`config.mk`:
```
export PLATFORM = asap7
export DESIGN_NAME = pps_capture_flat
export DESIGN_NICKNAME = d
export VERILOG_FILES = /design/src/rtl/pps_capture_pkg.sv /design/src/rtl/pps_capture_if.sv /design/src/rtl/pps_capture_ts_fifo.sv /design/src/rtl/pps_capture.sv /design/src/flat_wrapper.sv
export SDC_FILE = /design/constraint.sdc
export NUM_CORES = 1
export LEC_CHECK = 0
export BUFFER_PORTS_ARGS = -buffer_cell BUFx2_ASAP7_75t_R
export CAP_MARGIN = 20
export CELL_PAD_IN_SITES_DETAIL_PLACEMENT = 1
export CELL_PAD_IN_SITES_GLOBAL_PLACEMENT = 2
export CORE_MARGIN = 1.5
export CORE_UTILIZATION = 46
export CORNER = TC
export DETAILED_ROUTE_END_ITERATION = 6
export PLACE_DENSITY_LB_ADDON = 0.1
export SKIP_CTS_REPAIR_TIMING = 1
export SLEW_MARGIN = 10
export SYNTH_ARGS = -nofsm -noshare
export SYNTH_HDL_FRONTEND = slang
export SYNTH_SLANG_ARGS = --single-unit
```
`constraint.sdc`:
```
# times in ps, capacitances in fF
create_clock -name clk -period 760 [get_ports clk]
set_clock_uncertainty 5 [all_clocks]
set_input_delay 114 -clock clk [delete_from_list [all_inputs] [get_ports clk]]
set_output_delay 114 -clock clk [all_outputs]
set_load 1 [all_outputs]
```
`src/rtl/pps_capture_pkg.sv`:
```
// pps_capture_pkg: shared definitions for the PPS-input capture block.
//   RTC_W / SEC_W / NS_W : RTC time width and its seconds:nanoseconds split
//   pps_state_t          : capture state machine encoding
//   MIN_HIGH_LO/HI       : legal range of the MIN_HIGH qualifier
package pps_capture_pkg;

  localparam int unsigned RTC_W = 80;
  localparam int unsigned SEC_W = 48;
  localparam int unsigned NS_W  = 32;

  typedef struct packed {
    logic [SEC_W-1:0] sec;
    logic [NS_W-1:0]  ns;
  } rtc_t;

  localparam int unsigned MIN_HIGH_LO = 1;
  localparam int unsigned MIN_HIGH_HI = 255;

  typedef enum logic [1:0] {
    ST_WAIT_LOW = 2'd0,
    ST_ARMED    = 2'd1,
    ST_QUAL     = 2'd2,
    ST_HOLD     = 2'd3
  } pps_state_t;

  function automatic int unsigned clamp_min_high(input int unsigned v);
    if (v < MIN_HIGH_LO) return MIN_HIGH_LO;
    if (v > MIN_HIGH_HI) return MIN_HIGH_HI;
    return v;
  endfunction

endpackage

```
`src/rtl/pps_capture_if.sv`:
```
// pps_capture_if: register-block side of the PPS capture unit.
//   master : register block (drives clr_i / rd_i, observes status and head)
//   slave  : pps_capture
interface pps_capture_if;
  import pps_capture_pkg::*;

  logic             clr_i;
  logic             rd_i;
  logic [RTC_W-1:0] ts_o;
  logic             ts_vld_o;
  logic [3:0]       cnt_o;
  logic             ovf_o;
  logic [7:0]       glitch_cnt_o;
  logic             irq_o;

  modport master (
    output clr_i, rd_i,
    input  ts_o, ts_vld_o, cnt_o, ovf_o, glitch_cnt_o, irq_o
  );

  modport slave (
    input  clr_i, rd_i,
    output ts_o, ts_vld_o, cnt_o, ovf_o, glitch_cnt_o, irq_o
  );
endinterface

```
`src/rtl/pps_capture_ts_fifo.sv`:
```
// ts_fifo: show-ahead timestamp FIFO with registered head output.
//   i_flush  : synchronous flush, overrides push/pop
//   i_push   : write request, i_din data
//   i_pop    : pop head (ignored when empty)
//   o_dout   : registered head, valid while o_vld
//   o_cnt    : occupancy 0..DEPTH
//   o_push_ok: a write was accepted this cycle
//   o_drop   : a write was refused because the FIFO was full
module ts_fifo #(
  parameter int unsigned WIDTH = 80,
  parameter int unsigned DEPTH = 4
) (
  input  logic             clk,
  input  logic             rst_n,
  input  logic             i_flush,
  input  logic             i_push,
  input  logic [WIDTH-1:0] i_din,
  input  logic             i_pop,
  output logic [WIDTH-1:0] o_dout,
  output logic             o_vld,
  output logic [3:0]       o_cnt,
  output logic             o_push_ok,
  output logic             o_drop
);
  localparam int unsigned AW = $clog2(DEPTH);

  logic [AW:0]      r_wptr, r_rptr;
  logic [WIDTH-1:0] r_mem [DEPTH];
  logic [WIDTH-1:0] r_dout;
  logic             w_empty, w_full, w_pop, w_push;
  logic [AW:0]      w_cnt;
  logic [AW-1:0]    w_rd_nxt;

  assign w_empty  = (r_wptr == r_rptr);
  assign w_full   = (r_wptr[AW] != r_rptr[AW]) && (r_wptr[AW-1:0] == r_rptr[AW-1:0]);
  assign w_cnt    = r_wptr - r_rptr;
  assign w_rd_nxt = r_rptr[AW-1:0] + 1'b1;

  assign w_pop  = i_pop && !w_empty && !i_flush;
  // Full with a pop in the same cycle frees the slot being written.
  assign w_push = i_push && (!w_full || w_pop) && !i_flush;

  assign o_drop    = i_push && w_full && !w_pop && !i_flush;
  assign o_push_ok = w_push;
  assign o_vld     = !w_empty;
  assign o_cnt     = 4'(w_cnt);
  assign o_dout    = r_dout;

  always_ff @(posedge clk) begin
    if (w_push) r_mem[r_wptr[AW-1:0]] <= i_din;
  end

  always_ff @(posedge clk or negedge rst_n) begin
    if (!rst_n) begin
      r_wptr <= '0;
      r_rptr <= '0;
      r_dout <= '0;
    end else if (i_flush) begin
      r_wptr <= '0;
      r_rptr <= '0;
      r_dout <= '0;
    end else begin
      if (w_push) r_wptr <= r_wptr + 1'b1;
      if (w_pop)  r_rptr <= r_rptr + 1'b1;
      // Head register tracks what the head will be after this cycle.
      if (w_push && w_empty)
        r_dout <= i_din;
      else if (w_pop)
        r_dout <= (w_push && (w_cnt == (AW+1)'(1))) ? i_din : r_mem[w_rd_nxt];
    end
  end
endmodule

```
`src/rtl/pps_capture.sv`:
```
// pps_capture: synchronizes and qualifies an external PPS input and latches
// the RTC time at the qualified rising edge into a small timestamp FIFO.
//   clk, rst_n : core clock / async active-low reset
//   pps_i      : external PPS (asynchronous)
//   rtc_std_i  : current RTC time {sec[47:0], ns[31:0]}
//   cap_en_i   : capture enable (gates arming only)
//   bus        : register-block port (clr/rd in; head, status, irq out)
module pps_capture
  import pps_capture_pkg::*;
#(
  parameter int unsigned SYNC_STAGES = 2,
  parameter int unsigned MIN_HIGH    = 8,
  parameter int unsigned FIFO_DEPTH  = 4
) (
  input  logic             clk,
  input  logic             rst_n,
  input  logic             pps_i,
  input  logic [RTC_W-1:0] rtc_std_i,
  input  logic             cap_en_i,
  pps_capture_if.slave     bus
);
  localparam logic [7:0] MH = 8'(clamp_min_high(MIN_HIGH));

  logic [SYNC_STAGES-1:0] r_sync;
  logic [RTC_W-1:0]       r_dly [SYNC_STAGES];
  pps_state_t             r_state;
  logic [7:0]             r_hi_cnt;
  logic [7:0]             r_glitch_cnt;
  logic [RTC_W-1:0]       r_pend_ts;
  logic                   r_commit;
  logic                   r_ovf;
  logic                   r_irq;

  logic                   w_pps_s;
  logic [RTC_W-1:0]       w_aligned;
  logic                   w_glitch;
  logic                   w_push_ok, w_drop;

  assign w_pps_s   = r_sync[SYNC_STAGES-1];
  assign w_aligned = r_dly[SYNC_STAGES-1];
  assign w_glitch  = (r_state == ST_QUAL) && !w_pps_s;

  // Synchronizer resets to ones so the reset state never reads as a low;
  // a pps_i held high across reset release is therefore not captured.
  always_ff @(posedge clk or negedge rst_n) begin
    if (!rst_n) begin
      r_sync <= '1;
      for (int unsigned i = 0; i < SYNC_STAGES; i++) r_dly[i] <= '0;
    end else begin
      r_sync   <= {r_sync[SYNC_STAGES-2:0], pps_i};
      r_dly[0] <= rtc_std_i;
      for (int unsigned i = 1; i < SYNC_STAGES; i++) r_dly[i] <= r_dly[i-1];
    end
  end

  always_ff @(posedge clk or negedge rst_n) begin
    if (!rst_n) begin
      r_state      <= ST_WAIT_LOW;
      r_hi_cnt     <= '0;
      r_pend_ts    <= '0;
      r_commit     <= 1'b0;
      r_glitch_cnt <= '0;
    end else begin
      r_commit <= 1'b0;
      if (bus.clr_i)
        r_glitch_cnt <= '0;
      else if (w_glitch && (r_glitch_cnt != 8'hFF))
        r_glitch_cnt <= r_glitch_cnt + 8'd1;

      unique case (r_state)
        ST_WAIT_LOW: if (!w_pps_s && cap_en_i) r_state <= ST_ARMED;
        ST_ARMED: begin
          if (!cap_en_i)
            r_state <= ST_WAIT_LOW;
          else if (w_pps_s) begin
            r_pend_ts <= w_aligned;
            r_hi_cnt  <= 8'd1;
            if (MH == 8'd1) begin
              r_commit <= 1'b1;
              r_state  <= ST_HOLD;
            end else begin
              r_state  <= ST_QUAL;
            end
          end
        end
        ST_QUAL: begin
          if (w_pps_s) begin
            r_hi_cnt <= r_hi_cnt + 8'd1;
            if (r_hi_cnt + 8'd1 == MH) begin
              r_commit <= 1'b1;
              r_state  <= ST_HOLD;
            end
          end else begin
            r_state <= ST_ARMED;
          end
        end
        ST_HOLD: if (!w_pps_s) r_state <= ST_WAIT_LOW;
        default: r_state <= ST_WAIT_LOW;
      endcase
    end
  end

  ts_fifo #(
    .WIDTH(RTC_W),
    .DEPTH(FIFO_DEPTH)
  ) u_fifo (
    .clk       (clk),
    .rst_n     (rst_n),
    .i_flush   (bus.clr_i),
    .i_push    (r_commit),
    .i_din     (r_pend_ts),
    .i_pop     (bus.rd_i),
    .o_dout    (bus.ts_o),
    .o_vld     (bus.ts_vld_o),
    .o_cnt     (bus.cnt_o),
    .o_push_ok (w_push_ok),
    .o_drop    (w_drop)
  );

  always_ff @(posedge clk or negedge rst_n) begin
    if (!rst_n) begin
      r_ovf <= 1'b0;
      r_irq <= 1'b0;
    end else begin
      r_irq <= w_push_ok;
      if (bus.clr_i)   r_ovf <= 1'b0;
      else if (w_drop) r_ovf <= 1'b1;
    end
  end

  assign bus.ovf_o        = r_ovf;
  assign bus.irq_o        = r_irq;
  assign bus.glitch_cnt_o = r_glitch_cnt;
endmodule

```
`src/flat_wrapper.sv`:
```
// flat-port wrapper written by rule: the top's interface ports become plain ports
module pps_capture_flat import pps_capture_pkg::*;
#(
  parameter int unsigned SYNC_STAGES = 2,
  parameter int unsigned MIN_HIGH    = 8,
  parameter int unsigned FIFO_DEPTH  = 4
)
  (clk, rst_n, pps_i, rtc_std_i, cap_en_i, bus_clr_i, bus_rd_i, bus_ts_o, bus_ts_vld_o, bus_cnt_o, bus_ovf_o, bus_glitch_cnt_o, bus_irq_o);
  pps_capture_if bus_i ();
  input  logic clk;
  input  logic rst_n;
  input  logic pps_i;
  input  logic [RTC_W-1:0] rtc_std_i;
  input  logic cap_en_i;
  input wire logic [$bits(bus_i.clr_i)-1:0] bus_clr_i;
  input wire logic [$bits(bus_i.rd_i)-1:0] bus_rd_i;
  output wire logic [$bits(bus_i.ts_o)-1:0] bus_ts_o;
  output wire logic [$bits(bus_i.ts_vld_o)-1:0] bus_ts_vld_o;
  output wire logic [$bits(bus_i.cnt_o)-1:0] bus_cnt_o;
  output wire logic [$bits(bus_i.ovf_o)-1:0] bus_ovf_o;
  output wire logic [$bits(bus_i.glitch_cnt_o)-1:0] bus_glitch_cnt_o;
  output wire logic [$bits(bus_i.irq_o)-1:0] bus_irq_o;
  assign bus_i.clr_i = bus_clr_i;
  assign bus_i.rd_i = bus_rd_i;
  assign bus_ts_o = bus_i.ts_o;
  assign bus_ts_vld_o = bus_i.ts_vld_o;
  assign bus_cnt_o = bus_i.cnt_o;
  assign bus_ovf_o = bus_i.ovf_o;
  assign bus_glitch_cnt_o = bus_i.glitch_cnt_o;
  assign bus_irq_o = bus_i.irq_o;
  pps_capture #(.SYNC_STAGES(SYNC_STAGES), .MIN_HIGH(MIN_HIGH), .FIFO_DEPTH(FIFO_DEPTH)) u_core (.clk(clk), .rst_n(rst_n), .pps_i(pps_i), .rtc_std_i(rtc_std_i), .cap_en_i(cap_en_i), .bus(bus_i));
endmodule
```
=== Word level (Yosys, flattened, before mapping) ===
Memories as Yosys holds them, arrays and structs flattened.
Index checks and enable logic that the tools add are counted.

* Reductions and logical operators: 29
* Multiplexer cells: 28
* Eq/ne operators: 16
* Add/sub/neg operators: 6

{| class="wikitable"
|+ Operators with widths
! kind !! count
|-
| two-way mux 80 bit || 4
|-
| two-way mux 8 bit || 5
|-
| adder 8 x 1 -> 8 bit (second input constant) || 2
|-
| one-hot mux 8 bit (2 select lines) || 1
|-
| logical AND 1 bit || 13
|-
| two-way mux 2 bit || 6
|-
| two-way mux 3 bit || 4
|-
| nonzero test 2 bit || 5
|-
| == test 8 x 4 -> 1 bit (second input constant) || 1
|-
| != test 8 bit (second input constant) || 1
|-
| one-hot mux 2 bit (4 select lines) || 1
|-
| AND reduction 4 bit || 2
|-
| two-way mux 1 bit || 7
|-
| adder 3 x 1 -> 3 bit (second input constant) || 2
|-
| != test 2 x 1 -> 1 bit (second input constant) || 3
|-
| logical NOT 1 bit || 5
|-
| == test 2 bit (second input constant) || 2
|-
| != test 2 bit (second input constant) || 2
|-
| == test 3 x 1 -> 1 bit (second input constant) || 1
|-
| == test 3 bit || 1
|-
| != test 3 x 2 -> 1 bit (second input constant) || 1
|-
| != test 3 bit (second input constant) || 1
|-
| AND reduction 3 bit || 1
|-
| nonzero test 3 bit || 1
|-
| other kinds (7) || 7
|}

* Bits in writable memories: 320
* Memories: 1
* Logic and storage cells: 93
* Input port bits: 86
* Flip-flop bits (word level): 349

{| class="wikitable"
|+ Memories
! name !! depth !! bits a word !! rd ports !! clocked after Yosys merged registers in !! write ports !! line !! RTL
|-
| u_core.u_fifo.r_mem || 4 || 80 || 1 || 0 || 1 || pps_capture_ts_fifo.sv:28 || <nowiki>logic [WIDTH-1:0] r_mem [DEPTH];</nowiki>
|}

=== Logic depth before layout (Yosys ltp) ===
Gate-level depths: netlist of run 1.

* Depth after elaboration: 12
* Gate-level depth with buffers: 9
* Mapped depth without buffers: 7

=== Hierarchy ===
From an unflattened synthesis of run 1, not the netlist that was laid out.

* Cell total of the unflattened synthesis: 2785
* Area total of the unflattened synthesis: 404.814 sq um

{| class="wikitable"
|+ By module, submodules not included
! module !! instances !! area each (sq um) !! cells each !! sequential area each (sq um)
|-
| ts_fifo || 1 || 270.765 || 2076 || 125.913
|-
| pps_capture || 1 || 134.049 || 709 || 99.698
|}

=== Worst setup path before layout of run 1 ===
Ideal clock, no wire load.

* Path type: register to register
* Start: register u_core.u_fifo.r_wptr[1]
* End: register u_core.u_fifo.r_dout[0] (netlist: u_core.u_fifo.o_dout[0])
* Buffers on the path: 3
* Cell stages (with the launch flop): 10
* Data required time: 733.7 ps
* Period minus slack after synthesis: 396.1 ps
* Slack: 363.9 ps
* Arrival time: 369.8 ps
* Path through: DFFASRHQNx1 > BUFx2 > INVx1 > BUFx2 > FAx1 > NAND2x1 > OAI21x1 > NAND2x1 > BUFx2 > AO221x1

* Longest elaborated chain between the ends: 12

{| class="wikitable"
|+ RTL lines
! element !! line !! RTL
|-
| start, declared || pps_capture_ts_fifo.sv:27 || <nowiki>logic [AW:0] r_wptr, r_rptr;</nowiki>
|-
| start signal, assigned || pps_capture_ts_fifo.sv:63 || <nowiki>if (w_push) r_wptr <= r_wptr + 1'b1;</nowiki>
|-
| parallel branches: the longest is 12 deep, another holds subtractor 3 bit || - ||
|-
| end signal, assigned || pps_capture_ts_fifo.sv:67 || <nowiki>r_dout <= i_din;</nowiki>
|-
| end signal, assigned || pps_capture_ts_fifo.sv:69 || <nowiki>r_dout <= (w_push && (w_cnt == (AW+1)'(1))) ? i_din : r_mem[w_rd_nxt];</nowiki>
|-
| end, declared || pps_capture_ts_fifo.sv:29 || <nowiki>logic [WIDTH-1:0] r_dout;</nowiki>
|}

Parallel ways; which one is timed is not known. The select of a mux whose other input is x is not followed.
A chain may end at the register's enable or synchronous reset.

=== Worst setup path after layout of run 1 ===
* Start: register u_core.u_fifo.r_wptr[1]
* End: register u_core.u_fifo.r_dout[52] (netlist: u_core.u_fifo.o_dout[52])

The elaborated chain is that of the path after synthesis.

==> results of run 1 <==
critical path: cells and delay by family, from the launching register on:
kind                      cells  cell delay (ps)
DFF                           1              159
AOI/OAI and AO/OA             2              120
and+or+nand+nor               2               85
xor gates and xnor gates      1               63
buffers and inverters         1               52
per-stage QoR:
stage	hold slack (ps)	area, um^2
floorplan	41.6	429
global placement	41.8	438
detailed placement	42.2	438
CTS	3.08	453
global route	1.92	454
finish	9.14	454
sequential cells by signal, indices dropped and copies added, names as in the netlist:
name	cells
u_core.bus.glitch_cnt_o	8
u_core.bus.irq_o	1
u_core.bus.ovf_o	1
u_core.r_commit	1
u_core.r_dly	80
u_core.r_hi_cnt	8
u_core.r_pend_ts	80
u_core.r_state	2
u_core.r_sync	2
u_core.u_fifo.o_dout	80
u_core.u_fifo.r_mem	320
u_core.u_fifo.r_rptr	3
u_core.u_fifo.r_wptr	3
u_core.w_aligned	80
final timing paths:
check	startpoint	end	depth (start not counted)
min in group asynchronous	rst_n	u_core.r_pend_ts[26]	1
setup / recovery	u_core.u_fifo.r_wptr[1]	u_core.u_fifo.o_dout[52]	6
hold / removal	rtc_std_i[24]	u_core.r_dly[104]	1
setup reg to reg	u_core.u_fifo.r_wptr[1]	u_core.u_fifo.o_dout[52]	6
hold reg to reg	u_core.r_dly[93]	u_core.w_aligned[13]	1
max in group asynchronous	rst_n	u_core.r_pend_ts[66]	2
per-layer routing:
metal  part of all wire  wire [um]  vias up
M3                 0.52       5060     1314
M6                    0          0        0
M4                0.072        693      202
M5                0.022        214        0
M1                    -          -     9699
M2                 0.38       3700    16113
M7                    0          0        -
final cells by class:
class                   instances  area, um^2  share of cell area
clock buffers                  64        15.3              0.0338
clock inverters                 6       0.437            0.000964
inverters                     430        18.9              0.0417
multi-input cells            1475         153               0.336
flip-flops and latches        669         226               0.497
well taps                     276        8.05              0.0177
tie cells                     350        15.3              0.0337
repair buffers                216        17.7              0.0391
kinds of logic (layout without fill, tap and decap cells):
kind of cell,Yosys count,in the layout,synth area share
AO/OA/AOI/OAI,831,831,0.225
flip-flops,669,669,0.545
buffers and inverters,651,716,0.0863
AND/OR/NAND/NOR,626,626,0.136
XOR/XNOR,17,17,0.00662
other,2,350,0.000211
adder cells (fa/ha/maj),1,1,0.000493
report_power, final:
group,total (mW),leakage (nW),internal (mW),switching (mW)
Clock,0.782,23.8,0.418,0.364
Combinational,0.229,227,0.102,0.127
Sequential,1.10,131,1.04,0.0585
Total,2.11,382,1.56,0.549
Yosys cell counts, drive strengths merged (6+ instances only):
master / n / share of area
AND2: 95 / 0.020
AND3: 87 / 0.018
AND4: 85 / 0.021
AO21: 87 / 0.018
AO221: 80 / 0.028
AOI21: 164 / 0.046
BUF: 221 / 0.041
DFFASRHQN: 349 / 0.32
DFFHQN: 320 / 0.23
INV: 430 / 0.046
NAND2: 332 / 0.070
NOR2: 6 / 0.0013
OA21: 250 / 0.062
OA211: 246 / 0.069
OR3: 9 / 0.0019
XNOR2: 14 / 0.0055
==> impl_results.md, run 1 <==
- Startpoint types: flop
- Leak: 382 nW
- Rel. slew slack: 0.0127
- Worst skew pair latency: 98 ps
- Yosys reg bits: 669
- Post-synthesis sequential area ratio: 0.545
- Top FF cell, synth: DFFASRHQNx1
- Async set-reset flop share out of synthesis: 0.522
- Gr busiest metal: M2
- Final Hold Viols: 0
- Pwr/cell area: 4650 mW/mm^2
- Worst path cell trace: XNOR2x2 > NAND2x1 > OA21x2 > BUFx6f > AND4x1 > AO221x1
- Max Slew Vio Count: 0
- Worst ir drop on vdd: 1.96 mV
- Fraction of layout cells with a size suffix above 1: 0.281
- Endpoints failing setup: 0
- Die footprint: 0.00109 mm^2
- Fin crit share: 0.758
- Most common cell after layout, fill and taps aside: INVx1
- Die W: 33.0 um
- CTS tree: done
- Drt initial violations: 699
- Final setup margin: 184 ps
- Final #Nets: 3,267
- Pwr Total: 2.11 mW
- Post-route insts no fill: 3,486
- Setup Slack @ Placement: 211 ps
- Placed insts: 3,415
- Bufs on Longest Clock Path: 3
- Grt M2 use: 0.240
- Synth warn: 1
- CTS H-tree lvls: 2
- CTS root buf: BUFx8
- Final core utilization: 0.510
- Fmax: 1.74 GHz
- WL final: 9670 um
- Overall global routing resource usage: 0.105
- # DRC: 0
- Setup TNS: 0 ps
- Placeable core region: 890 um^2
- Routability cong.: 0.537
- Clock slew at the register clock pins of the worst setup and hold paths: 20 ps
- Ports: 181
- Period minus WS final: 576 ps
- Wire per inst: 2.77 um
- Antenna cell count: 0
- Via Count: 27,328
- Flop-to-flop setup slack: 184 ps
- CP Class: flop to flop
- M4 usage: 0.0175
- Unrepaired setup endpoints after global routing: no
- Via/cell ratio: 7.84
- Worst-path maximum fanout: 49
- Largest net degree at the start of global routing: 132
- # port buffers: 179
- # clock sinks: 669
- Commonest non-fill, non-tap cells in the layout: INVx1, DFFASRHQNx1, TIEHIx1, NAND2x1, DFFHQNx1
- Hpwl dp: 5540 um
- Vias in the first global route: 25,581
- Max_cap viols: 0
- Cell Area, Synth: 414 um^2
- Hold crit path type: primary input to flop
- Crit end category: flop
- Synth-to-Final Area Change: 9.65%
- Status: complete, no violations
- Slew @ Worst Pin: 316 ps
- Syn Inst Count: 2,797
- # fillers: 5,690
- CP arrival: 644 ps
- Starting density of the core: 0.465
- Die H: 33.0 um
- Grt M3 use: 0.232
- Row Count: 110
- Worst path slowest cell: DFFASRHQNx1
- Post-route ant nets: 0
- Delay of the slowest critical-path stage: 159 ps
- Avg Synthesized Cell Area: 0.148 um^2
- Drt pass-1 iters: 4
- Num CTS Buffers: 38
- First-pass GRT wire length: 14,500 um
- Count of different cell masters after synthesis: 34
- Worst EP required: 828 ps
- GRT overflow: 0
(Power assumes the default switching activity.)
==> inputs of run 2 (changes only) <==
--- a/config.mk
+++ b/config.mk
@@ -10,7 +10,7 @@
 export CELL_PAD_IN_SITES_DETAIL_PLACEMENT = 1
 export CELL_PAD_IN_SITES_GLOBAL_PLACEMENT = 2
 export CORE_MARGIN = 1.5
-export CORE_UTILIZATION = 46
+export CORE_UTILIZATION = 38
 export CORNER = TC
 export DETAILED_ROUTE_END_ITERATION = 6
 export PLACE_DENSITY_LB_ADDON = 0.1
==> constraint.sdc (replaced) <==
# times in ps, capacitances in fF
create_clock -name clk -period 516 [get_ports clk]
set_clock_uncertainty 5 [all_clocks]
set_input_delay 77.4 -clock clk [delete_from_list [all_inputs] [get_ports clk]]
set_output_delay 77.4 -clock clk [all_outputs]
set_load 1 [all_outputs]
==> run 2 against run 1 <==
Against the previous run:
- routed wire length is 8.4% higher
- worst hold slack got worse by 2.0 ps
- flip-flop and latch count unchanged
- sequential power rose by 47%
- sequential share of layout area shrank 2.1 points
- first-iteration DRC count decreased by 5.0%
- via count up 3.0%
- total power up 51%
- die area is 19% higher
- setup slack worse by 140 ps
- final area up 4.5%
==> impl_results.md, run 2 (same netlist as run 1, synthesis figures left out) <==
- Worst path slowest cell: DFFASRHQNx1
- CTS tree: done
- Die H: 36.0 um (+9.1%)
- Fin crit share: 0.917 (+0.160)
- Slew @ Worst Pin: 300 ps (-15.6 ps)
- Drt initial violations: 664 (-5.0%)
- Critical R2R Capture: u_core.u_fifo.o_dout[47]
- Gr busiest metal: M2
- WL final: 10,500 um (+8.4%)
- Die footprint: 0.00130 mm^2 (+19%)
- Min-Delay Startpoint: rtc_std_i[8]
- # fillers: 6,580 (+16%)
- Die W: 36.0 um (+9.1%)
- Placed insts: 3,452 (+1.1%)
- Fraction of layout cells with a size suffix above 1: 0.332 (+0.0508)
- Unrepaired setup endpoints after global routing: no
- Via Count: 28,147 (+3.0%)
- Grt M2 use: 0.223 (-0.0176)
- Worst skew pair latency: 99 ps (about the same)
- Placeable core region: 0.00108 mm^2 (+21%)
- Vias in the first global route: 25,452 (-0.50%)
- Hold WS: 7.11 ps (-2.03 ps)
- Commonest non-fill, non-tap cells in the layout: INVx1, BUFx2, DFFASRHQNx1, TIEHIx1, NAND2x1
- Setup TNS: 0 ps (unchanged)
- Pwr/cell area: 6730 mW/mm^2 (+45%)
- Row Count: 121 (+10%)
- Max_cap viols: 0 (unchanged)
- CP Buf/Inv Count: 2 (+1)
- Delay of the slowest critical-path stage: 94 ps (-65 ps)
- CP arrival: 555 ps (-89 ps)
- Hold path depth: 3 (+2)
- Flop-to-flop setup slack: 43 ps (-142 ps)
- Placed cell areas: 440 um^2 (+0.57%)
- # DRC: 0 (unchanged)
- Ports: 181 (unchanged)
- Period minus WS final: 473 ps (-102 ps)
- Via/cell ratio: 7.49 (-4.4%)
- # port buffers: 179 (unchanged)
- Fmax: 2.11 GHz (+22%)
- Max Slew Vio Count: 0 (unchanged)
- Post-route ant nets: 0 (unchanged)
- GRT overflow: 0 (unchanged)
- Status: complete, no violations
- Overall global routing resource usage: 0.0931 (-0.0117)
- Most common cell after layout, fill and taps aside: INVx1
- Final setup margin: 42.6 ps (-142 ps)
- # clock sinks: 669 (unchanged)
- Antenna cell count: 0 (unchanged)
- WHS Endpoint: u_core.r_dly[88]
- Endpoints failing setup: 0 (unchanged)
- Hpwl dp: 5780 um (+4.3%)
- M4 usage: 0.0160 (-0.00147)
- Synth-to-Final Area Change: 14.6%
- CTS H-tree lvls: 2 (unchanged)
- Drt pass-1 iters: 4 (unchanged)
- Num CTS Buffers: 40 (+5.3%)
- Worst ir drop on vdd: 2.50 mV (+27%)
- CP Class: flop to flop
- CTS root buf: BUFx8
- Bufs on Longest Clock Path: 3 (unchanged)
- Family with the most delay on the worst path: compound AO/OA/AOI/OAI gates
- Largest net degree at the start of global routing: 137 (+3.8%)
- Wire per inst: 2.79 um (+0.59%)
- Leak: 402 nW (+5.4%)
- Worst path cell trace: BUFx6f > BUFx10 > OA211x2 > OA211x2 > AO221x1
- Final Hold Viols: 0 (unchanged)
- Worst EP required: 597 ps (-231 ps)
- Startpoint types: flop
- Post-route insts no fill: 3,757 (+7.8%)
- Design area: 474 um^2 (+4.5%)
- Setup Slack @ Placement: 101 ps (-110 ps)
- Routability cong.: 0.531 (-0.97%)
- First-pass GRT wire length: 15,200 um (+5.1%)
- Starting density of the core: 0.385 (-0.0804)
- Worst-path maximum fanout: 136 (+180%)
- Grt M3 use: 0.198 (-0.0342)
- Worst reg-to-reg path cell count: 5 (-1)
- Final #Nets: 3,511 (+7.5%)
- Clock slew at the register clock pins of the worst setup and hold paths: 17 ps (-3 ps)
- Worst reg2reg startpoint: u_core.u_fifo.r_rptr[1]
- Rel. slew slack: 0.0613 (+0.0487)
- CP most frequent cell: OA211x2
- Hold crit path type: primary input to flop
- Max FFs per register: 320 (unchanged)
- Crit end category: flop
==> run 2: how the worst max path moves through the flow <==
stage / from / to / slack [ps] / depth (start not counted)
detailed placement: u_core.u_fifo.r_wptr[1] / u_core.u_fifo.r_mem[3][3] / 101 / 6
global route: u_core.u_fifo.r_rptr[1] / u_core.u_fifo.o_dout[41] / 49 / 5
floorplan: u_core.u_fifo.r_wptr[1] / u_core.u_fifo.o_dout[0] / 120 / 9
CTS: u_core.u_fifo.r_rptr[1] / u_core.u_fifo.o_dout[32] / 99 / 6
global placement: u_core.u_fifo.r_wptr[1] / u_core.u_fifo.r_mem[3][25] / 110 / 6
finish: u_core.u_fifo.r_rptr[1] / u_core.u_fifo.o_dout[47] / 43 / 5
==> run 2: worst min-delay path, cell delays in order <==
cell,delay (ps)
BUFx2,15
BUFx2,17
BUFx2,17
==> run 2: through the flow <==
step	utilization	power [mW]
6_report	0.441	3.19
5_1_grt	0.441	3.28
4_1_cts	0.425	3.19
3_5_place_dp	0.409	2.00
3_3_place_gp	0.408	1.99
2_1_floorplan	-	1.89
==> run 2: report_power, final <==
part | total, mW | internal (mW) | switching [mW]
clock | 1.20 | 0.635 | 0.569
sequential | 1.62 | 1.53 | 0.0865
combinational | 0.371 | 0.175 | 0.195
==> run 2: layout make-up <==
cell class / count / area, um^2 / area share
timing repair buffer: 458 / 36.3 / 0.0766
tie: 350 / 15.3 / 0.0323
clock buffer: 54 / 15.1 / 0.0319
clock inverter: 18 / 1.57 / 0.00332
sequential: 669 / 226 / 0.476
inverter: 430 / 18.9 / 0.0399
tap: 303 / 8.84 / 0.0186
multi-input combinational: 1475 / 153 / 0.322
==> run 2: layer usage <==
layer	routed length, um	part of all wire
M5	229	0.022
M3	5310	0.51
M4	658	0.063
M2	4280	0.41
M6	0	0
M7	0	0
==> inputs of run 3 (changes only) <==
--- a/config.mk
+++ b/config.mk
@@ -8,11 +8,12 @@
 export BUFFER_PORTS_ARGS = -buffer_cell BUFx2_ASAP7_75t_R
 export CAP_MARGIN = 20
 export CELL_PAD_IN_SITES_DETAIL_PLACEMENT = 1
-export CELL_PAD_IN_SITES_GLOBAL_PLACEMENT = 2
+export CELL_PAD_IN_SITES_GLOBAL_PLACEMENT = 1
 export CORE_MARGIN = 1.5
-export CORE_UTILIZATION = 38
+export CORE_UTILIZATION = 45
 export CORNER = TC
 export DETAILED_ROUTE_END_ITERATION = 6
+export GPL_ROUTABILITY_DRIVEN = 1
 export PLACE_DENSITY_LB_ADDON = 0.1
 export SKIP_CTS_REPAIR_TIMING = 1
 export SLEW_MARGIN = 10
==> run 3 against run 2 <==
Against the previous run:
- fmax grew 4.3%
- clock-buffer cell count fell by 3
- flip-flop and latch count unchanged
- sequential share of layout area increased by 0.53 points
- global-route usage up 0.93 points
- critical path depth up 1
- register-to-register slack improved by 20 ps
- combinational power shrank 3%
==> impl_results.md, run 3 (same netlist as run 1, synthesis figures left out) <==
- Overall global routing resource usage: 0.102 (+0.00932)
- # port buffers: 179 (unchanged)
- CP Buf/Inv Count: 4 (+2)
- CP arrival: 372 ps (-183 ps)
- Placed insts: 3,429 (-0.67%)
- Slew @ Worst Pin: 230 ps (-69.9 ps)
- Worst skew pair latency: 99 ps (about the same)
- Drt pass-1 iters: 4 (unchanged)
- Fin crit share: 0.880 (-0.0374)
- Startpoint types: flop
- Final #Nets: 3,450 (-1.7%)
- Family with the most delay on the worst path: buffers and inverters
- Synth-to-Final Area Change: 13.3%
- Hold crit path type: primary input to flop
- Max Slew Vio Count: 0 (unchanged)
- GRT overflow: 0 (unchanged)
- M2 wire length: 3800 um (-11%)
- First-pass GRT wire length: 14,600 um (-4.0%)
- Pwr Total: 3.12 mW (-2.2%)
- Most common cell after layout, fill and taps aside: INVx1
- Max FFs per register: 320 (unchanged)
- Period minus WS final: 454 ps (-19.3 ps)
- Die H: 33.3 um (-7.4%)
- Placeable core region: 908 um^2 (-16%)
- Commonest non-fill, non-tap cells in the layout: INVx1, DFFASRHQNx1, TIEHIx1, BUFx2, NAND2x1
- Starting density of the core: 0.456 (+0.0713)
- Clock slew at the register clock pins of the worst setup and hold paths: 22 ps (+5 ps)
- Delay of the slowest critical-path stage: 69 ps (-24 ps)
- Setup TNS: 0 ps (unchanged)
- Endpoints failing setup: 0 (unchanged)
- Largest net degree at the start of global routing: 181 (+32%)
- Hold WS: 5.40 ps (-1.70 ps)
- Max_cap viols: 0 (unchanged)
- Routability cong.: 0.541 (+1.8%)
- Worst path slowest cell: DFFASRHQNx1
- WL M4: 749 um (+14%)
- Worst path cell trace: BUFx3 > INVx2 > NAND2x1 > FAx1 > INVx1 > BUFx2
- Unrepaired setup endpoints after global routing: no
- Via Count: 27,769 (-1.3%)
- Num CTS Buffers: 38 (-5.0%)
- Crit end category: primary output
- Die footprint: 0.00111 mm^2 (-14%)
- Ports: 181 (unchanged)
- Worst ir drop on vdd: 2.80 mV (+12%)
- Final Hold Viols: 0 (unchanged)
- Antenna cell count: 0 (unchanged)
- Fraction of layout cells with a size suffix above 1: 0.320 (-0.0120)
- Worst-path maximum fanout: 27 (-80%)
- CP Class: flop to primary output
- Worst EP required: 434 ps (-163 ps)
- Vias in the first global route: 25,529 (+0.30%)
- CTS tree: done
- Rel. slew slack: 0.280 (+0.218)
- Status: complete, no violations
- Via/cell ratio: 7.56 (+0.97%)
- Post-route ant nets: 0 (unchanged)
- Post-route insts no fill: 3,671 (-2.3%)
- Bufs on Longest Clock Path: 3 (unchanged)
- Hpwl dp: 5640 um (-2.4%)
- Wire per inst: 2.67 um (-4.3%)
- Drt initial violations: 813 (+22%)
- Row Count: 111 (-8.3%)
- Final core utilization: 0.517 (+0.0759)
- Pwr/cell area: 6650 mW/mm^2 (-1.1%)
- # DRC: 0 (unchanged)
- Fmax: 2.20 GHz (+4.3%)
- WL final: 9810 um (-6.5%)
- CTS H-tree lvls: 2 (unchanged)
- Routed length on M3: 5050 um (-4.9%)
- Die W: 33.3 um (-7.4%)
- CTS root buf: BUFx8
- # clock sinks: 669 (unchanged)
- Leak: 400 nW (-0.64%)
[run 3: stage by stage]
stage | setup slack, ps | instance area (um^2)
global route | 41.2 | 469
floorplan | 120 | 429
CTS | 50.1 | 455
global placement | 75.1 | 439
finish | 61.9 | 469
detailed placement | 71.7 | 440
[run 3: layout make-up]
class                      count  area [um^2]
tap                          278         8.11
multi-input combinational   1475          153
timing repair buffer         399         32.8
inverter                     430         18.9
tie                          350         15.3
fill                        5882          439
sequential                   669          226
clock inverter                19         1.53
clock buffer                  51         14.1
[run 3: power breakdown]
group | switching [mW] | internal (mW) | leakage, nW
Clock | 0.555 | 0.590 | 23.7
Sequential | 0.0863 | 1.53 | 131
Combinational | 0.192 | 0.169 | 245
Total | 0.833 | 2.29 | 400
[run 3: worst reg2reg max path: stages (launching register included)]
cell	delay (ps)
DFFASRHQNx1	103
BUFx6f	76
NOR2x1	40
OA211x2	83
BUFx6f	55
NAND2x1	51
OA21x2	25
[run 3: worst paths after layout]
| kind | from | to | slack, ps | cells after the start |
|---|---|---|---|---|
| setup / recovery | u_core.u_fifo.r_rptr[0] | bus_cnt_o[1] | 62 | 6 |
| hold / removal | rtc_std_i[4] | u_core.r_dly[84] | 5 | 3 |
| setup reg to reg | u_core.u_fifo.r_wptr[1] | u_core.u_fifo.r_mem[3][41] | 63 | 6 |
| hold reg to reg | u_core.r_dly[121] | u_core.w_aligned[41] | 35 | 1 |
| max in group asynchronous | rst_n | u_core.u_fifo.o_dout[51] | 325 | 4 |
| min in group asynchronous | rst_n | u_core.r_dly[108] | 19 | 3 |
[run 3: layer usage]
layer  global-route usage  up-vias
M1                      -    10064
M2                  0.241    16160
M3                  0.221     1358
M4                 0.0195      185
M5                 0.0150        2
M6                      0        0
M7                      0        -
